==> src/rtl/cam_sim_pkg.sv <==
// Shared definitions for the camera pattern generator: pattern mode codes,
// frame FSM state encoding and the RGB565 colour-bar table.
package cam_sim_pkg;

  localparam logic [1:0] MODE_SOLID = 2'd0;
  localparam logic [1:0] MODE_BARS  = 2'd1;
  localparam logic [1:0] MODE_RAMP  = 2'd2;
  localparam logic [1:0] MODE_CHECK = 2'd3;

  typedef enum logic [2:0] {
    ST_IDLE   = 3'd0,
    ST_VSYNC  = 3'd1,
    ST_VBACK  = 3'd2,
    ST_ACTIVE = 3'd3,
    ST_VFRONT = 3'd4
  } cam_state_e;

  // white, yellow, cyan, green, magenta, red, blue, black
  localparam logic [15:0] BAR_TABLE [8] = '{
    16'hFFFF, 16'hFFE0, 16'h07FF, 16'h07E0,
    16'hF81F, 16'hF800, 16'h001F, 16'h0000
  };

  function automatic logic [15:0] bar_color(input logic [2:0] idx);
    return BAR_TABLE[idx];
  endfunction

endpackage

==> src/rtl/camera_pattern_gen_if.sv <==
// Camera-side bus of the pattern generator: pixel clock, syncs, byte data
// and the frame status strobes.
interface camera_pattern_gen_if;
  logic       cam_pclk;
  logic       cam_vsync;
  logic       cam_href;
  logic [7:0] cam_data;
  logic       frame_start;
  logic       busy;

  modport master (
    output cam_pclk, cam_vsync, cam_href, cam_data, frame_start, busy
  );

  modport slave (
    input cam_pclk, cam_vsync, cam_href, cam_data, frame_start, busy
  );
endinterface

==> src/rtl/cam_pattern_lut.sv <==
// Combinational test-pattern source: maps (mode, pixel x, bit 3 of line y,
// latched solid colour) to one RGB565 pixel.
module cam_pattern_lut
  import cam_sim_pkg::*;
#(
  parameter int H_ACTIVE = 640
) (
  input  logic [1:0]  i_mode,
  input  logic [15:0] i_x,
  input  logic        i_y_b3,
  input  logic [15:0] i_color,
  output logic [15:0] o_pix
);

  logic [2:0] w_bar;

  // Select the pixel value for the current mode; the bar index is
  // multiply-then-divide in 20 bits so wide lines never overflow.
  always_comb begin
    w_bar = 3'(({4'b0000, i_x} << 3) / 20'(H_ACTIVE));
    o_pix = 16'h0000;
    case (i_mode)
      MODE_SOLID: o_pix = i_color;
      MODE_BARS:  o_pix = bar_color(w_bar);
      MODE_RAMP:  o_pix = i_x;
      MODE_CHECK: o_pix = (i_x[3] ^ i_y_b3) ? 16'hFFFF : 16'h0000;
      default:    o_pix = 16'h0000;
    endcase
  end

endmodule

==> src/rtl/camera_pattern_gen.sv <==
// OV7670-style camera source: divided pixel clock, VSYNC/HREF framing and
// RGB565 or mono byte data. Framing advances only on pclk falling edges so
// data is stable half a pclk period before each rising edge.
module camera_pattern_gen
  import cam_sim_pkg::*;
#(
  parameter int H_ACTIVE      = 640,
  parameter int V_ACTIVE      = 480,
  parameter int H_BLANK       = 144,
  parameter int VSYNC_LINES   = 3,
  parameter int V_BACK        = 17,
  parameter int V_FRONT       = 10,
  parameter int BYTES_PER_PIX = 2,
  parameter int CLK_DIV       = 2
) (
  input  logic                       clk,
  input  logic                       rst_n,
  input  logic                       en,
  input  logic [1:0]                 mode,
  input  logic [15:0]                solid_color,
  camera_pattern_gen_if.master       bus
);

  localparam int ACT_BYTES = H_ACTIVE * BYTES_PER_PIX;
  localparam int LINE_LEN  = ACT_BYTES + H_BLANK;
  localparam int HW        = (LINE_LEN > 1) ? $clog2(LINE_LEN) : 1;
  localparam int VMAX_A    = (VSYNC_LINES > V_BACK) ? VSYNC_LINES : V_BACK;
  localparam int VMAX_B    = (V_ACTIVE > V_FRONT) ? V_ACTIVE : V_FRONT;
  localparam int VMAX      = (VMAX_A > VMAX_B) ? VMAX_A : VMAX_B;
  localparam int VW        = $clog2(VMAX + 1);
  localparam int DW        = $clog2(CLK_DIV);

  logic [DW-1:0] r_div;
  cam_state_e    r_state, w_state_nxt;
  logic [HW-1:0] r_hcnt, w_hcnt_nxt;
  logic [VW-1:0] r_vcnt, w_vcnt_nxt;
  logic [1:0]    r_mode, w_mode_nxt;
  logic [15:0]   r_color, w_color_nxt;
  logic          r_fs, w_fs_nxt;

  logic          w_tick;
  logic          w_hwrap;
  logic          w_vlast;
  logic          w_start;
  logic [VW-1:0] w_len_last;
  logic          w_href;
  logic          w_lo;
  logic          w_y_b3;
  logic [15:0]   w_x;
  logic [15:0]   w_pix;

  // The last divider count is the clk cycle whose closing edge drops pclk.
  assign w_tick  = (r_div == DW'(CLK_DIV - 1));
  assign w_hwrap = (r_hcnt == HW'(LINE_LEN - 1));
  assign w_vlast = (r_vcnt == w_len_last);

  // Free-running pixel clock divider, independent of en.
  always_ff @(posedge clk or negedge rst_n) begin
    if (!rst_n) r_div <= '0;
    else        r_div <= w_tick ? '0 : r_div + 1'b1;
  end

  // Number of lines (minus one) spent in the current frame phase.
  always_comb begin
    w_len_last = '0;
    case (r_state)
      ST_VSYNC:  w_len_last = VW'(VSYNC_LINES - 1);
      ST_VBACK:  w_len_last = VW'(V_BACK - 1);
      ST_ACTIVE: w_len_last = VW'(V_ACTIVE - 1);
      ST_VFRONT: w_len_last = VW'(V_FRONT - 1);
      default:   w_len_last = '0;
    endcase
  end

  // Frame FSM next-state: counters move on fall ticks only; en is checked
  // only in IDLE and at the end of the front porch, where a new frame
  // relatches mode and colour.
  always_comb begin
    w_state_nxt = r_state;
    w_hcnt_nxt  = r_hcnt;
    w_vcnt_nxt  = r_vcnt;
    w_mode_nxt  = r_mode;
    w_color_nxt = r_color;
    w_fs_nxt    = 1'b0;
    w_start     = 1'b0;
    if (w_tick) begin
      if (r_state == ST_IDLE) begin
        w_start = en;
      end else begin
        w_hcnt_nxt = w_hwrap ? '0 : r_hcnt + 1'b1;
        if (w_hwrap) begin
          w_vcnt_nxt = w_vlast ? '0 : r_vcnt + 1'b1;
          if (w_vlast) begin
            case (r_state)
              ST_VSYNC:  w_state_nxt = (V_BACK > 0) ? ST_VBACK : ST_ACTIVE;
              ST_VBACK:  w_state_nxt = ST_ACTIVE;
              ST_ACTIVE: begin
                if (V_FRONT > 0) begin
                  w_state_nxt = ST_VFRONT;
                end else begin
                  w_state_nxt = ST_IDLE;
                  w_start     = en;
                end
              end
              ST_VFRONT: begin
                w_state_nxt = ST_IDLE;
                w_start     = en;
              end
              default:   w_state_nxt = ST_IDLE;
            endcase
          end
        end
      end
      if (w_start) begin
        w_state_nxt = ST_VSYNC;
        w_hcnt_nxt  = '0;
        w_vcnt_nxt  = '0;
        w_mode_nxt  = mode;
        w_color_nxt = solid_color;
        w_fs_nxt    = 1'b1;
      end
    end
  end

  // Frame FSM state, counters and latched pattern settings.
  always_ff @(posedge clk or negedge rst_n) begin
    if (!rst_n) begin
      r_state <= ST_IDLE;
      r_hcnt  <= '0;
      r_vcnt  <= '0;
      r_mode  <= 2'd0;
      r_color <= 16'h0000;
      r_fs    <= 1'b0;
    end else begin
      r_state <= w_state_nxt;
      r_hcnt  <= w_hcnt_nxt;
      r_vcnt  <= w_vcnt_nxt;
      r_mode  <= w_mode_nxt;
      r_color <= w_color_nxt;
      r_fs    <= w_fs_nxt;
    end
  end

  assign w_href = (r_state == ST_ACTIVE) && (r_hcnt < HW'(ACT_BYTES));
  assign w_x    = 16'(r_hcnt >> (BYTES_PER_PIX - 1));
  assign w_lo   = (BYTES_PER_PIX == 2) && r_hcnt[0];
  assign w_y_b3 = |(r_vcnt & VW'(8));

  cam_pattern_lut #(
    .H_ACTIVE (H_ACTIVE)
  ) u_lut (
    .i_mode  (r_mode),
    .i_x     (w_x),
    .i_y_b3  (w_y_b3),
    .i_color (r_color),
    .o_pix   (w_pix)
  );

  assign bus.cam_pclk    = (r_div >= DW'(CLK_DIV / 2));
  assign bus.cam_vsync   = (r_state == ST_VSYNC);
  assign bus.cam_href    = w_href;
  assign bus.cam_data    = w_href ? (w_lo ? w_pix[7:0] : w_pix[15:8]) : 8'h00;
  assign bus.frame_start = r_fs;
  assign bus.busy        = (r_state != ST_IDLE);

endmodule

==> src/flat_wrapper.sv <==
// flat-port wrapper written by rule: the top's interface ports become plain ports
module camera_pattern_gen_flat import cam_sim_pkg::*;
#(
  parameter int H_ACTIVE      = 640,
  parameter int V_ACTIVE      = 480,
  parameter int H_BLANK       = 144,
  parameter int VSYNC_LINES   = 3,
  parameter int V_BACK        = 17,
  parameter int V_FRONT       = 10,
  parameter int BYTES_PER_PIX = 2,
  parameter int CLK_DIV       = 2
)
  (clk, rst_n, en, mode, solid_color, bus_cam_pclk, bus_cam_vsync, bus_cam_href, bus_cam_data, bus_frame_start, bus_busy);
  camera_pattern_gen_if bus_i ();
  input  logic clk;
  input  logic rst_n;
  input  logic en;
  input  logic [1:0] mode;
  input  logic [15:0] solid_color;
  output wire logic [$bits(bus_i.cam_pclk)-1:0] bus_cam_pclk;
  output wire logic [$bits(bus_i.cam_vsync)-1:0] bus_cam_vsync;
  output wire logic [$bits(bus_i.cam_href)-1:0] bus_cam_href;
  output wire logic [$bits(bus_i.cam_data)-1:0] bus_cam_data;
  output wire logic [$bits(bus_i.frame_start)-1:0] bus_frame_start;
  output wire logic [$bits(bus_i.busy)-1:0] bus_busy;
  assign bus_cam_pclk = bus_i.cam_pclk;
  assign bus_cam_vsync = bus_i.cam_vsync;
  assign bus_cam_href = bus_i.cam_href;
  assign bus_cam_data = bus_i.cam_data;
  assign bus_frame_start = bus_i.frame_start;
  assign bus_busy = bus_i.busy;
  camera_pattern_gen #(.H_ACTIVE(H_ACTIVE), .V_ACTIVE(V_ACTIVE), .H_BLANK(H_BLANK), .VSYNC_LINES(VSYNC_LINES), .V_BACK(V_BACK), .V_FRONT(V_FRONT), .BYTES_PER_PIX(BYTES_PER_PIX), .CLK_DIV(CLK_DIV)) u_core (.clk(clk), .rst_n(rst_n), .en(en), .mode(mode), .solid_color(solid_color), .bus(bus_i));
endmodule
==> config.mk <==
export PLATFORM = asap7
export DESIGN_NAME = camera_pattern_gen_flat
export DESIGN_NICKNAME = d
export VERILOG_FILES = /design/src/rtl/cam_sim_pkg.sv /design/src/rtl/camera_pattern_gen_if.sv /design/src/rtl/cam_pattern_lut.sv /design/src/rtl/camera_pattern_gen.sv /design/src/flat_wrapper.sv
export SDC_FILE = /design/constraint.sdc
export NUM_CORES = 1
export LEC_CHECK = 0
export ABC_AREA = 1
export BUFFER_PORTS_ARGS = -buffer_cell BUFx4_ASAP7_75t_R
export CORE_UTILIZATION = 30
export CORNER = BC
export DETAILED_ROUTE_END_ITERATION = 16
export GPL_TIMING_DRIVEN = 0
export HOLD_SLACK_MARGIN = 5.0
export PLACE_DENSITY_LB_ADDON = 0.25
export SETUP_SLACK_MARGIN = 40.0
export SYNTH_ARGS = -nofsm -noshare
export SYNTH_HDL_FRONTEND = slang
export SYNTH_SLANG_ARGS = --single-unit
==> constraint.sdc <==
# times in ps, capacitances in fF
create_clock -name clk -period 570 [get_ports clk]
set_input_delay 85.5 -clock clk [delete_from_list [all_inputs] [get_ports clk]]
set_output_delay 85.5 -clock clk [all_outputs]
set_load 3 [all_outputs]
==> results_dict.tcl <==
set metrics [dict create \
    io_buffers 33 \
    grt_pass1_vias 3202 \
    drv_slew 0 \
    power.density_nw_per_um2 2830 \
    clkTransAtPathRegs_ps 22 \
    grt_setup_unrepaired "false" \
    fillers 773 \
    place_congestion 0.529 \
    cts_buffers 5 \
    antenna_cells 0 \
    finalCritPeriodShare 0.674 \
    seqPwrFrac 0.447 \
    fin_area_um2 56.8 \
    status "finished, final reports clean" \
    rows 46 \
    maxCapViolCount 0 \
    clock-sinks 43 \
    final_cell_mix "NAND2x1 (76), INVx1 (47), DFFASRHQNx1 (43), TIEHIx1 (43)" \
    m3_usage 0.102 \
    routed_via_density 5.98 \
    die_h_um 14.7 \
    grtUsagem4 0.0127 \
    critPathKind "reg2out" \
    ant_nets 0 \
    post_cts_resized 0 \
    vias 3297 \
    final_common_cell "NAND2x1" \
    start_util 0.307 \
    syn_area_um2 48.0 \
    async_flop_share 1.00 \
    yosysSeqAreaShare 0.339 \
    final_net_count 479 \
    grt_overflow 0 \
    cp-end-kind "output pin" \
    ctsHoldBuffers 0 \
    clkPwrFrac 0.486 \
    clk-insertion-delay-late_ps 44 \
    htreeDepth 2 \
    cts_tree "built" \
    cts_root_buffer "BUFx4" \
    busiest_layer "M2" \
    min_path_type "reg2reg" \
    cp-start-kind "register" \
    fin_crit_ps 384 \
    max_freq_ghz 2.60 \
    grtUsageTotal 0.0545 \
    clock_skew_ps 3.29 \
    max-slew-margin-rel 0.735 \
    syn_to_final_growth_pct 18.3 \
    grt_first_pass_wirelength_mm 1.51 \
    wl_per_cell_um 1.65 \
    clockBufferDepth 2 \
    core_um2 156 \
    drc 0 \
    cp.required_ps 485 \
    die-area_um2 215 \
    p_leak_nw 33.4 \
    grt_max_degree 44 \
    ys_types 33 \
    hold_viol 0 \
    avgSynthCellArea_um2 0.128 \
    drive_gt1_frac 0.214 \
    grtUsagem2 0.134 \
    ys_seq_elements 43 \
    swShare 0.306 \
    drt_wl_total_um 907 \
    p_sw_mw 0.0493 \
    setup_tns_ps 0 \
    fp.dieW_um 14.7 \
    dpl_cell_area_um2 55.9 \
    dr.first_iter.drc_count 59 \
    worst_hold_slack_ps 40.6 \
    syn_inst 376 \
    intPower_mw 0.112 \
    arrival_ps 299 \
    yosysWarnings 1 \
    setup_violations 0 \
    io_pins 34 \
    combPwrFrac 0.066 \
    worstMarginPinSlew_ps 84.9 \
    first_pass_iters 2 \
    ir_drop_v 0.000925 \
    ys.flop_type "DFFASRHQNx1" \
    post-cts-setup-buffer-count 0 \
    crit_path_max_fanout 10 \
    hpwl_um 698 \
]
==> state kept, by name, summed over array words and instances (netlist names) <==
name,cells
u_core.r_mode,2
u_core.r_hcnt,11
u_core.r_state,3
u_core.r_div,1
u_core.bus.frame_start,1
u_core.r_vcnt,9
u_core.r_color,16
==> stage by stage <==
step | utilization | setup slack (ps) | std cells | power, mW
6_report | 0.364 | 186 | 551 | 0.161
5_1_grt | 0.364 | 170 | 551 | 0.166
4_1_cts | 0.364 | 182 | 551 | 0.162
3_5_place_dp | 0.358 | 233 | 543 | 0.0851
3_3_place_gp | 0.358 | 236 | 543 | 0.0850
2_1_floorplan | - | 266 | 418 | 0.0771
==> Yosys cell counts (2+ instances only) <==
| cell type | instances | area share |
|---|---|---|
| BUFx2 | 10 | 0.015 |
| OA21x2 | 11 | 0.023 |
| OAI21x1 | 14 | 0.034 |
| NAND3x1 | 25 | 0.083 |
| XOR2x2 | 3 | 0.010 |
| AO22x1 | 2 | 0.0055 |
| NOR3x1 | 4 | 0.013 |
| NOR2x2 | 2 | 0.0061 |
| AND2x2 | 11 | 0.020 |
| BUFx6f | 2 | 0.0061 |
| OR4x1 | 4 | 0.0085 |
| NOR2x1 | 38 | 0.069 |
| AND4x1 | 2 | 0.0042 |
| BUFx3 | 6 | 0.011 |
| AOI211x1 | 6 | 0.022 |
| AO21x1 | 17 | 0.031 |
| AOI22x1 | 3 | 0.0091 |
| INVx1 | 47 | 0.043 |
| AO221x1 | 3 | 0.0091 |
| NAND2x2 | 2 | 0.0061 |
| DFFASRHQNx1 | 43 | 0.34 |
| AND3x1 | 22 | 0.040 |
| NAND2x1 | 76 | 0.14 |
| INVx2 | 4 | 0.0049 |
| AOI21x1 | 11 | 0.027 |
==> worst max-delay path, stage by stage, from the launching register on <==
cell and delay [ps]:
DFFASRHQNx1 41, BUFx2 26, INVx2 24, NOR3x1 19, OAI21x1 23, XOR2x2 33, NOR2x1 10, NAND2x1 10
OAI21x1 15, NAND2x1 19, AOI21x1 10, BUFx4 22
==> cell type report <==
class | instances | area (um^2) | area share
clock inverters | 2 | 0.175 | 0.00308
well taps | 92 | 2.68 | 0.0472
clock buffers | 6 | 0.744 | 0.0131
multi-input cells | 261 | 27.7 | 0.487
plain buffers | 18 | 1.55 | 0.0272
flip-flops and latches | 43 | 16.3 | 0.287
inverters | 53 | 2.45 | 0.0431
tie cells | 43 | 1.88 | 0.0331
repair buffers | 33 | 3.37 | 0.0592
==> cell families after synthesis <==
logic type / after synthesis / synth area share
AOI/OAI and AO/OA: 69 / 0.166
xor gates and xnor gates: 4 / 0.0134
buffers and inverters: 71 / 0.0832
DFF: 43 / 0.339
other: 1 / 0.000910
and+or+nand+nor: 188 / 0.397
==> routing by layer <==
layer | wire, um | up-vias
M2 | 400 | 1819
M5 | 36 | 0
M4 | 49 | 30
M6 | 0 | 0
M3 | 421 | 121
M7 | 0 | -
M1 | - | 1327
==> power by group through the flow <==
| stage | Sequential (mW) | Combinational [mW] | Clock (mW) |
|---|---|---|---|
| after floorplan | 0.0744 | 0.00267 | 0 |
| after global placement | 0.0744 | 0.0106 | 0 |
| after detailed placement | 0.0744 | 0.0107 | 0 |
| after CTS | 0.0720 | 0.0107 | 0.0795 |
| after global routing | 0.0720 | 0.0113 | 0.0826 |
| final | 0.0720 | 0.0107 | 0.0783 |
==> final timing paths <==
kind | depth (start not counted) | slack (ps) | to | startpoint
setup / recovery | 11 | 186 | bus_cam_data[1] | u_core.r_hcnt[10]$_DFFE_PN0P_
hold / removal | 0 | 41 | u_core.r_div$_DFF_PN0_ | u_core.r_div$_DFF_PN0_
setup reg to reg | 12 | 299 | u_core.r_color[5]$_DFFE_PN0P_ | u_core.r_state[1]$_DFFE_PN0P_
hold reg to reg | 0 | 41 | u_core.r_div$_DFF_PN0_ | u_core.r_div$_DFF_PN0_
max in group asynchronous | 1 | 496 | u_core.r_color[10]$_DFFE_PN0P_ | rst_n
min in group asynchronous | 1 | 52 | u_core.r_vcnt[8]$_DFFE_PN0P_ | rst_n
(Power assumes the default switching activity.)
